--- config.mk ---
export PLATFORM = asap7
export DESIGN_NAME = pool_relu_layer_2
export DESIGN_NICKNAME = d
export VERILOG_FILES = /design/src/rtl/pool_relu_layer_2.sv
export SDC_FILE = /design/constraint.sdc
export NUM_CORES = 1
export LEC_CHECK = 0
export BUFFER_PORTS_ARGS = -buffer_cell BUFx4_ASAP7_75t_R
export CAP_MARGIN = 30
export CORE_MARGIN = 1
export CORE_UTILIZATION = 35
export CORNER = WC
export CTS_BUF_LIST = BUFx8_ASAP7_75t_R
export CTS_CLUSTER_SIZE = 14
export DETAILED_ROUTE_END_ITERATION = 12
export GPL_TIMING_DRIVEN = 0
export HOLD_SLACK_MARGIN = 6.0
export PLACE_DENSITY = 0.53
export SETUP_SLACK_MARGIN = 2.0
export SYNTH_ARGS = -nofsm -noshare
export SYNTH_HDL_FRONTEND = slang
export SYNTH_SLANG_ARGS = --single-unit
--- constraint.sdc ---
# times in ps, capacitances in fF
create_clock -name clk -period 775 [get_ports clk]
set_input_delay 77.5 -clock clk [delete_from_list [all_inputs] [get_ports clk]]
set_output_delay 77.5 -clock clk [all_outputs]
set_load 0.5 [all_outputs]
--- src/rtl/pool_relu_layer_2.sv ---
// rtl/pool_relu_layer_2.sv - streaming 2x2 stride-2 max-pool plus ReLU for the conv-2 feature map
//
// Accepts one pixel position per beat in raster order, with all channels packed side by side,
// and emits the pooled map in raster order. Only half a row of partial maxima is ever buffered.
//
// Ports:
//   clk, rst_n           clock, asynchronous active-low reset
//   in_valid/in_ready    input handshake; in_ready = !out_valid || out_ready
//   in_data, in_last     packed signed samples (channel 0 in LSBs), end-of-frame marker
//   out_valid/out_ready  output handshake
//   out_data, out_last   pooled samples (same packing), final pooled pixel of frame
//   frame_err            sticky: in_last seen at the wrong position or missing at the end

module pool_relu_layer_2 #(
  parameter int BITWIDTH = 8,
  parameter int CHANNELS = 2,
  parameter int IN_DIM   = 10,
  parameter int RELU_EN  = 1
) (
  input  logic                         clk,
  input  logic                         rst_n,
  input  logic                         in_valid,
  output logic                         in_ready,
  input  logic [CHANNELS*BITWIDTH-1:0] in_data,
  input  logic                         in_last,
  output logic                         out_valid,
  input  logic                         out_ready,
  output logic [CHANNELS*BITWIDTH-1:0] out_data,
  output logic                         out_last,
  output logic                         frame_err
);

  localparam int DW   = CHANNELS * BITWIDTH;
  localparam int CW   = $clog2(IN_DIM);
  localparam int LW   = CW - 1;           // index width into the half-width line buffer
  localparam int HALF = IN_DIM / 2;
  localparam logic [CW-1:0] LAST_IDX = CW'(IN_DIM - 1);

  logic [CW-1:0]            row_q, row_d;
  logic [CW-1:0]            col_q, col_d;
  logic [DW-1:0]            hold_q, hold_d;
  logic [HALF-1:0][DW-1:0]  lb_q, lb_d;
  logic                     out_valid_q, out_valid_d;
  logic [DW-1:0]            out_data_q, out_data_d;
  logic                     out_last_q, out_last_d;
  logic                     frame_err_q, frame_err_d;

  logic                     accept;
  logic                     at_end;
  logic [LW-1:0]            lb_idx;
  logic [DW-1:0]            lb_sel;
  logic signed [BITWIDTH-1:0] px, hv, lv, res;

  function automatic logic signed [BITWIDTH-1:0] smax(input logic signed [BITWIDTH-1:0] a,
                                                      input logic signed [BITWIDTH-1:0] b);
    return (a > b) ? a : b;
  endfunction

  // Never overwrites a stalled result: when in_ready is high the output slot is free or draining.
  assign in_ready = !out_valid_q || out_ready;
  assign accept   = in_valid && in_ready;
  assign at_end   = (row_q == LAST_IDX) && (col_q == LAST_IDX);
  assign lb_idx   = col_q[CW-1:1];

  always_comb begin
    row_d       = row_q;
    col_d       = col_q;
    hold_d      = hold_q;
    lb_d        = lb_q;
    out_valid_d = out_valid_q;
    out_data_d  = out_data_q;
    out_last_d  = out_last_q;
    frame_err_d = frame_err_q;
    lb_sel      = lb_q[lb_idx];
    px          = '0;
    hv          = '0;
    lv          = '0;
    res         = '0;

    if (out_valid_q && out_ready) begin
      out_valid_d = 1'b0;
    end

    if (accept) begin
      // Early in_last resynchronises the frame so the next beat is (0,0).
      if (in_last && !at_end) begin
        row_d       = '0;
        col_d       = '0;
        frame_err_d = 1'b1;
      end else if (col_q == LAST_IDX) begin
        col_d = '0;
        row_d = (row_q == LAST_IDX) ? '0 : row_q + 1'b1;
      end else begin
        col_d = col_q + 1'b1;
      end

      if (at_end && !in_last) begin
        frame_err_d = 1'b1;
      end

      for (int ch = 0; ch < CHANNELS; ch++) begin
        px = in_data[ch*BITWIDTH +: BITWIDTH];
        hv = hold_q[ch*BITWIDTH +: BITWIDTH];
        lv = lb_sel[ch*BITWIDTH +: BITWIDTH];
        case ({row_q[0], col_q[0]})
          2'b00: hold_d[ch*BITWIDTH +: BITWIDTH] = px;
          2'b01: lb_d[lb_idx][ch*BITWIDTH +: BITWIDTH] = smax(hv, px);
          2'b10: hold_d[ch*BITWIDTH +: BITWIDTH] = smax(lv, px);
          default: begin
            res = smax(hv, px);
            if ((RELU_EN != 0) && res[BITWIDTH-1]) begin
              res = '0;
            end
            out_data_d[ch*BITWIDTH +: BITWIDTH] = res;
          end
        endcase
      end

      // A new result takes priority over the clear from a simultaneous output transfer.
      if (row_q[0] && col_q[0]) begin
        out_valid_d = 1'b1;
        out_last_d  = at_end;
      end
    end
  end

  always_ff @(posedge clk or negedge rst_n) begin
    if (!rst_n) begin
      row_q       <= '0;
      col_q       <= '0;
      hold_q      <= '0;
      lb_q        <= '0;
      out_valid_q <= 1'b0;
      out_data_q  <= '0;
      out_last_q  <= 1'b0;
      frame_err_q <= 1'b0;
    end else begin
      row_q       <= row_d;
      col_q       <= col_d;
      hold_q      <= hold_d;
      lb_q        <= lb_d;
      out_valid_q <= out_valid_d;
      out_data_q  <= out_data_d;
      out_last_q  <= out_last_d;
      frame_err_q <= frame_err_d;
    end
  end

  assign out_valid = out_valid_q;
  assign out_data  = out_data_q;
  assign out_last  = out_last_q;
  assign frame_err = frame_err_q;

endmodule

# After elaboration in Yosys (flattened, before gate mapping)
# Index checks and enable logic that the tools add are counted.
[op_classes] reduce_logical=21 eq_ne=4 bitwise=1 n_lt_le_gt_ge=6 muxes=29 addsub=2
[ops] operator="$mux W80" n=3
[ops] operator="$bwmux W80" n=2
[ops] operator="$demux W16 S3" n=2
[ops] operator="$bmux W16 S3" n=1
[ops] operator="$mux W8" n=5
[ops] operator="$gt A8 B8 Y1" n=4
[ops] operator="$mux W16" n=2
[ops] operator="$pmux W8 S2" n=2
[ops] operator="$mux W4" n=5
[ops] operator="$mux W7" n=2
[ops] operator="$reduce_and A2 Y1" n=5
[ops] operator="$add A4 B1 Y4 const B" n=2
[ops] operator="$eq A4 B4 Y1 const B" n=2
[ops] operator="$logic_and A1 B1 Y1" n=7
[ops] operator="$reduce_bool A2 Y1" n=3
[ops] operator="$mux W1" n=5
[ops] operator="$lt A3 B4 Y1 const B" n=1
[ops] operator="$ge A3 B1 Y1 const B" n=1
[ops] operator="$logic_not A1 Y1" n=3
[ops] operator="$reduce_or A3 Y1" n=1
[ops] operator="$eq A2 B1 Y1 const B" n=1
[ops] operator="$eq A2 B2 Y1 const B" n=1
[ops] operator="$logic_not A2 Y1" n=1
[ops] operator="$logic_or A1 B1 Y1" n=1
[ops] operator="$not A1 Y1" n=1
[totals] output_inout_bits=20 wordCells=75 ff_bits=123 input_bits=21

# Logic depth before layout (Yosys ltp)
# Gate-level depths: netlist of the first run.
[logic_depth] word_depth=9 depth_mapped=13 mapped_depth_nobuf=8

# Worst setup path after synthesis of the first run
# No wires, ideal clock.
[synth_timing] path_type="register -> register" from="register col_q[2]" to="register hold_q[0]" stages_incl_launch_ff=11 slack_ps=137.1 required_time_ps=742.5 setup_ps=32.5 arrival_ps=605.4 n_path_buf=2 synth_period_minus_slack_ps=637.9 path_cell_list="DFFASRHQNx1 > INVx1 > NAND2x1 > BUFx3 > OA221x2 > AO21x1 > OA221x2 > AOI221x1 > AO211x2 > OA211x2 > BUFx6f"
[synth_via] elab_chain_cells=5
[synth_rtl] item="start: declaration" line="40" text="logic [CW-1:0] col_q, col_d;"
[synth_rtl] item="start signal: assignment" line="139" text="col_q <= col_d;"
[synth_rtl] item="$bmux W16 S3 *" line="74" text="lb_sel = lb_q[lb_idx];"
[synth_rtl] item="$mux W16 (not written as such) *" line="74"
[synth_rtl] item="$gt A8 B8 Y1" line="56" text="return (a > b) ? a : b;"
[synth_rtl] item="$mux W8 *" line="56"
[synth_rtl] item="$pmux W8 S2 *" line="105" text="case ({row_q[0], col_q[0]})"
[synth_rtl] item="end signal: assignment" line="140" text="hold_q <= hold_d;"
[synth_rtl] item="end: declaration" line="41" text="logic [DW-1:0] hold_q, hold_d;"
# Mark *: on every way between the ends. The rest lies on a longest branch, timed or not. The select of a mux whose other input is x is not followed.
# A chain may end at the register's enable or synchronous reset.

# Worst setup path after layout of the first run
[layout_timing] from="register col_q[2]" to="register hold_q[5]"
# The elaborated chain is that of the path after synthesis.

==> flow_summary.rst, run 1 <==
.. list-table::
   :header-rows: 1

   * - Metric
     - Value
   * - Pin count of the biggest net entering global routing
     - 47
   * - TritonRoute pass-1 iters
     - 4
   * - Via count
     - 7566
   * - Critical path required time
     - 835 ps
   * - Resize count post-CTS
     - 0
   * - Final-report hold violation count
     - 0
   * - X dimension of the die
     - 19.3 um
   * - M4 wirelength from detailed routing
     - 150 um
   * - Fraction of the yosys area taken by sequential cells
     - 43.6%
   * - Peak clock frequency supported by timing
     - 1390 MHz
   * - Hold/Removal Path Class
     - input port to async pin
   * - Max-capacitance violation count
     - 0
   * - Maximum resistive drop on vdd
     - 1.72 mV
   * - Final worst-path cycle share
     - 92.6%
   * - Count of input and output buffers
     - 37
   * - Routed wirelength normalized by instance count
     - 2.49 um
   * - Hold-fix buffer count after cts
     - 1
   * - Total routing resource utilization after global routing
     - 8.77%
   * - Post-CTS Setup Repair Bufs
     - 0
   * - Static Leakage
     - 1210 nW
   * - Clock skew after layout
     - 7.15 ps
   * - Worst-path maximum fanout
     - 10
   * - Async SR Flop Fraction
     - 100%
   * - Die Y-Extent
     - 19.3 um
   * - Layout area overhead
     - 17.3%
   * - Die Area
     - 374 um^2
   * - Cell variety after synth
     - 41
   * - Synthesized area
     - 105 um^2
   * - CTS tree
     - built
   * - Starting Density
     - 35.8%
   * - Global-route wire length before repair
     - 3920 um
   * - CP Launch Type
     - flip-flop
   * - RSZ-0062 raised after global routing
     - false
   * - Critical path endpoint category
     - flip-flop
   * - DR vias/cell
     - 7.19
   * - Most common cell in the synthesized netlist
     - DFFASRHQNx1_ASAP7_75t_R
   * - Data arrival at the endpoint of the critical path
     - 777 ps
   * - Number of instances in the synthesized netlist
     - 734
   * - Final worst path period need
     - 718 ps
   * - Most frequently used flop master after synthesis
     - DFFASRHQNx1_ASAP7_75t_R
   * - Wire length reported by the detailed router
     - 2620 um
   * - M3 routed wirelength
     - 1300 um
   * - Htree depth
     - 4
   * - Top routing layer used
     - M5
   * - DRT M2 WL
     - 1130 um
   * - Setup TNS after final layout
     - 0 ps
   * - Number of CTS-inserted buffers
     - 17
   * - Top-level I/O count
     - 41
   * - Total number of clock tree sinks
     - 121
   * - Number of antenna-violating nets in the routed design
     - 0
   * - Reg clk slew, reported paths
     - 24 ps
   * - Yosys synthesis warning count
     - 1
   * - Remaining design rule violation count
     - 0
   * - Top cells by area in the synthesized netlist
     - DFFASRHQNx1_ASAP7_75t_R 44%, OA21x2_ASAP7_75t_R 8.4%, NAND2x1_ASAP7_75t_R 8.2%
   * - Root buffer selected by CTS
     - BUFx8_ASAP7_75t_R
   * - Via count of the first global-routing pass
     - 6803
   * - Final Max Tran Viols
     - 0
   * - Register-to-register setup slack
     - 57 ps
   * - Total power
     - 0.673 mW
   * - Placed wire-length estimate after detailed placement
     - 1890 um
   * - Last weighted congestion value of the routability-driven placer
     - 0.559
   * - Largest area contributor in the netlist
     - DFFASRHQNx1_ASAP7_75t_R
   * - Number of violations reported at the end of detailed-routing iteration 0
     - 137
   * - Avg Cell Area, Syn
     - 0.143 um^2
   * - Share of layout cells above drive strength 1
     - 35.8%
   * - Sum of overflow across all layers after global routing
     - 0
   * - Worst-Skew Late Latency
     - 92 ps
   * - Number of flip-flops and latches in the synthesized netlist
     - 121
   * - Cell Rows
     - 63
   * - Total power divided by cell area
     - 5450 nW/um^2
   * - Clock buffer depth
     - 2
   * - WS Path Type
     - flip-flop to flip-flop
   * - Worst slew slack as a fraction of its limit
     - 45.5%
   * - Slew at the pin closest to its max-slew limit
     - 174 ps
   * - Setup Viol. Count Final
     - 0
   * - Portion of synthesized cell area occupied by the leading cell type
     - 43.6%
   * - Antenna diode instance count
     - 0
   * - Commonest cells in the netlist
     - 121 x DFFASRHQNx1_ASAP7_75t_R, 99 x NAND2x1_ASAP7_75t_R, 87 x OA21x2_ASAP7_75t_R, 79 x AO21x1_ASAP7_75t_R, 58 x INVx1_ASAP7_75t_R
   * - Core box area
     - 294 um^2
   * - Final layout net count
     - 935
   * - Run status
     - finished clean
per-layer routing:
layer	GRT usage (%)	vias up
M2	21.3	4477
M7	0	-
M1	-	2762
M3	18.0	287
M5	1.55	0
M6	0	0
M4	1.74	40
where the power goes:
group	switching (mW)	internal, mW
clock network	0.0644	0.0748
logic	0.133	0.161
registers	0.0339	0.204
total	0.232	0.440
state kept, by name, indices dropped and copies added (netlist names):
signal and count:
frame_err 1, hold_q 16, row_q 4, lb_q 80, out_last 1, col_q 4, out_valid 1, out_data 14
worst paths after layout:
check,cells past startpoint,start,to
min,2,rst_n,out_data[9]
max in group asynchronous,4,rst_n,out_data[2]
min in group clk,3,in_last,row_q[3]
max,10,col_q[2],hold_q[5]
min reg2reg,2,lb_q[37],lb_q[37]
max reg2reg,10,col_q[2],hold_q[5]
cell usage in the layout, fill, tap and decap left out, drive strengths merged, types with 4 or more instances in the layout:
cell / instances
OA211: 22
OA221: 8
OAI21: 8
AO221: 6
AO211: 7
NOR2: 22
DFFASRHQN: 121
AND3: 8
OA22: 7
MAJ: 4
NAND2: 100
OR3: 33
OA21: 87
AND2: 36
TIEHI: 121
AO22: 18
INV: 71
AO21: 79
OR2: 17
BUF: 120
XNOR2: 4
final cells by class:
| class | count | area [um^2] |
|---|---|---|
| tie | 123 | 5.38 |
| multi-input combinational | 492 | 51.1 |
| timing repair buffer | 40 | 4.65 |
| fill | 1513 | 171 |
| sequential | 121 | 45.9 |
| tap | 126 | 3.67 |
| buffer | 60 | 5.53 |
| inverter | 59 | 2.61 |
| clock inverter | 12 | 1.12 |
| clock buffer | 20 | 3.50 |
metrics by stage:
step	setup slack [ps]	utilization [%]	hold slack (ps)	instances	cell area, um^2
after global routing	28.9	42.0	18.3	1053	123
after floorplan	137	-	49.3	855	110
final	57.3	42.0	18.4	1053	123
after CTS	56.9	42.0	19.9	1053	123
after detailed placement	62.3	40.4	97.6	1020	119
after global placement	59.8	40.1	101	1018	118
kinds of logic (layout without fill, tap and decap cells):
kind of cell / count (synthesis) / after routing / synth area share [%]
DFF: 121 / 121 / 43.6
and+or+nand+nor: 223 / 223 / 18.8
other: 2 / 123 / 0.0832
xor gates and xnor gates: 5 / 5 / 0.776
buffers and inverters: 119 / 191 / 7.73
AOI/OAI and AO/OA: 260 / 260 / 28.5
adders and majority gates: 4 / 4 / 0.499
worst max-delay path, cell delays in order, from the launching register on:
cell and delay, ps:
DFFASRHQNx1_ASAP7_75t_R 126, INVx1_ASAP7_75t_R 55, NAND2x1_ASAP7_75t_R 43, BUFx3_ASAP7_75t_R 58
OA221x2_ASAP7_75t_R 68, AO21x1_ASAP7_75t_R 39, OA221x2_ASAP7_75t_R 61, AOI221x1_ASAP7_75t_R 89
AO211x2_ASAP7_75t_R 75, OA211x2_ASAP7_75t_R 42, BUFx6f_ASAP7_75t_R 25
Power figures use the tool's default switching activity.
==> run 2, diff against run 1 <==
--- a/config.mk
+++ b/config.mk
@@ -9,2 +9,3 @@
 export CAP_MARGIN = 30
+export CORE_ASPECT_RATIO = 0.6
 export CORE_MARGIN = 1
--- a/constraint.sdc
+++ b/constraint.sdc
@@ -4,2 +4,2 @@
 set_output_delay 77.5 -clock clk [all_outputs]
-set_load 0.5 [all_outputs]
+set_load 1 [all_outputs]
==> run 2 against run 1 <==
Clock-buffer cell count is 1 lower. Via count rose by 2.0%. Non-clock buffer count is 2 higher. Critical endpoint is now hold_q[1].
==> flow_summary.rst, run 2 (synthesis gave the netlist of run 1 again) <==
.. list-table::
   :header-rows: 1

   * - Metric
     - Value
   * - Layout area overhead
     - 16.5%
   * - Via count
     - 7717
   * - Util after Layout
     - 41.5%
   * - Final-report hold violation count
     - 0
   * - Routed wirelength normalized by instance count
     - 2.62 um
   * - Number of violations reported at the end of detailed-routing iteration 0
     - 184
   * - Number of CTS-inserted buffers
     - 17
   * - Remaining design rule violation count
     - 0
   * - RSZ-0062 raised after global routing
     - false
   * - Die Y-Extent
     - 15.4 um
   * - Last weighted congestion value of the routability-driven placer
     - 0.563
   * - Total number of clock tree sinks
     - 121
   * - WS Path Type
     - flip-flop to flip-flop
   * - Run status
     - finished clean
   * - Slew at the pin closest to its max-slew limit
     - 185 ps
   * - Clock buffer depth
     - 2
   * - Maximum resistive drop on vdd
     - 1.23 mV
   * - Setup Viol. Count Final
     - 0
   * - TritonRoute pass-1 iters
     - 4
   * - Placed wire-length estimate after detailed placement
     - 1980 um
   * - Global-route wire length before repair
     - 3950 um
   * - Worst-Skew Late Latency
     - 92 ps
   * - Area after detailed placement
     - 118 um^2
   * - Die Area
     - 376 um^2
   * - DRT M2 WL
     - 1340 um
   * - Data arrival at the endpoint of the critical path
     - 791 ps
   * - Final layout net count
     - 937
   * - Number of flip-flops under the largest register name
     - 80
   * - Static Leakage
     - 1200 nW
   * - Clock skew after layout
     - 6.33 ps
   * - Peak clock frequency supported by timing
     - 1370 MHz
   * - Final worst-path cycle share
     - 94.2%
   * - DR vias/cell
     - 7.52
   * - Root buffer selected by CTS
     - BUFx8_ASAP7_75t_R
   * - Count of input and output buffers
     - 37
   * - Setup TNS after final layout
     - 0 ps
   * - Htree depth
     - 4
   * - Via count of the first global-routing pass
     - 6591
   * - Antenna diode instance count
     - 0
   * - Hold/Removal Path Class
     - input port to async pin
   * - Share of layout cells above drive strength 1
     - 35.7%
   * - Post-layout instance area
     - 123 um^2
   * - Largest Register
     - lb_q
   * - Final Max Tran Viols
     - 0
   * - Core box area
     - 295 um^2
   * - M3 routed wirelength
     - 1100 um
   * - Critical path required time
     - 836 ps
   * - CP Launch Type
     - flip-flop
   * - Worst-path maximum fanout
     - 10
   * - Final worst path period need
     - 730 ps
   * - Reg clk slew, reported paths
     - 23 ps
   * - Pin count of the biggest net entering global routing
     - 55
   * - M4 wirelength from detailed routing
     - 203 um
   * - Top routing layer used
     - M5
   * - Worst slew slack as a fraction of its limit
     - 42.3%
   * - Starting Density
     - 35.6%
   * - Top library cells by usage in the layout, fill and taps aside
     - 121 x DFFASRHQNx1_ASAP7_75t_R, 121 x TIEHIx1_ASAP7_75t_R, 99 x NAND2x1_ASAP7_75t_R
   * - Cell Rows
     - 49
   * - Critical path endpoint category
     - flip-flop
   * - CTS tree
     - built
   * - Total routing resource utilization after global routing
     - 8.69%
   * - Top-level I/O count
     - 41
   * - Sum of overflow across all layers after global routing
     - 0
   * - Wire length reported by the detailed router
     - 2690 um
   * - Number of antenna-violating nets in the routed design
     - 0
   * - X dimension of the die
     - 24.4 um
   * - Max-capacitance violation count
     - 0
   * - Total power divided by cell area
     - 5440 nW/um^2
   * - Filler cells
     - 1556
## run 2: where the power goes
group	switching, mW	leakage, nW	total, mW	internal, mW
sequential	0.0350	310	0.239	0.204
clock	0.0607	77.2	0.131	0.0699
combinational	0.134	817	0.296	0.161
total	0.230	1200	0.666	0.435
## run 2: routing by layer
layer / vias up / GRT usage [%]
M1: 2765 / -
M2: 4499 / 25.1
M3: 407 / 13.8
M4: 46 / 2.31
M5: 0 / 2.05
M6: 0 / 0
M7: - / 0
## run 2: worst paths after layout
| kind | from | end | slack (ps) | cells after the start |
|---|---|---|---|---|
| worst max register to register | col_q[2] | hold_q[1] | 45 | 10 |
| min in group clk | in_last | row_q[3] | 57 | 3 |
| max in group asynchronous | rst_n | out_valid | 587 | 5 |
| worst min register to register | lb_q[37] | lb_q[37] | 101 | 2 |
| worst max-delay path | col_q[2] | hold_q[1] | 45 | 10 |
| worst min-delay path | rst_n | frame_err | 23 | 3 |
## run 2: worst max-delay path, cell delays in order (launching register included)
cell and delay (ps):
DFFASRHQNx1_ASAP7_75t_R 127, INVx1_ASAP7_75t_R 56, NAND2x1_ASAP7_75t_R 49, BUFx3_ASAP7_75t_R 59
OA221x2_ASAP7_75t_R 65, AO21x1_ASAP7_75t_R 37, OA221x2_ASAP7_75t_R 63, AOI221x1_ASAP7_75t_R 94
AO211x2_ASAP7_75t_R 77, OA211x2_ASAP7_75t_R 43, BUFx6f_ASAP7_75t_R 25
## run 2: through the flow
stage	setup slack [ps]	hold WS, ps	power, mW	std cells
after floorplan	137	49.3	0.486	855
after global placement	54.9	100	0.535	990
after detailed placement	57.5	81.4	0.536	992
after CTS	50.3	19.0	0.668	1026
after global routing	18.6	18.2	0.690	1026
final	45.0	22.9	0.666	1026
## run 2: repair_timing
item	in CTS	in global routing
gates resized for setup	0	0
hold buffers	3	0
setup buffers	0	0
endpoints found under the setup margin	0	0
hold endpoints to repair	24	0
## run 2: final cells by class
cell class	count	area, um^2	share of cell area [%]
Multi-Input combinational cell	492	51.1	41.7
Sequential cell	121	45.9	37.4
Buffer	60	5.53	4.51
Tie cell	123	5.38	4.39
Timing Repair Buffer	42	4.91	4.01
Clock buffer	19	3.32	2.71
Tap cell	98	2.86	2.33
Inverter	59	2.61	2.13
Clock inverter	12	0.948	0.774
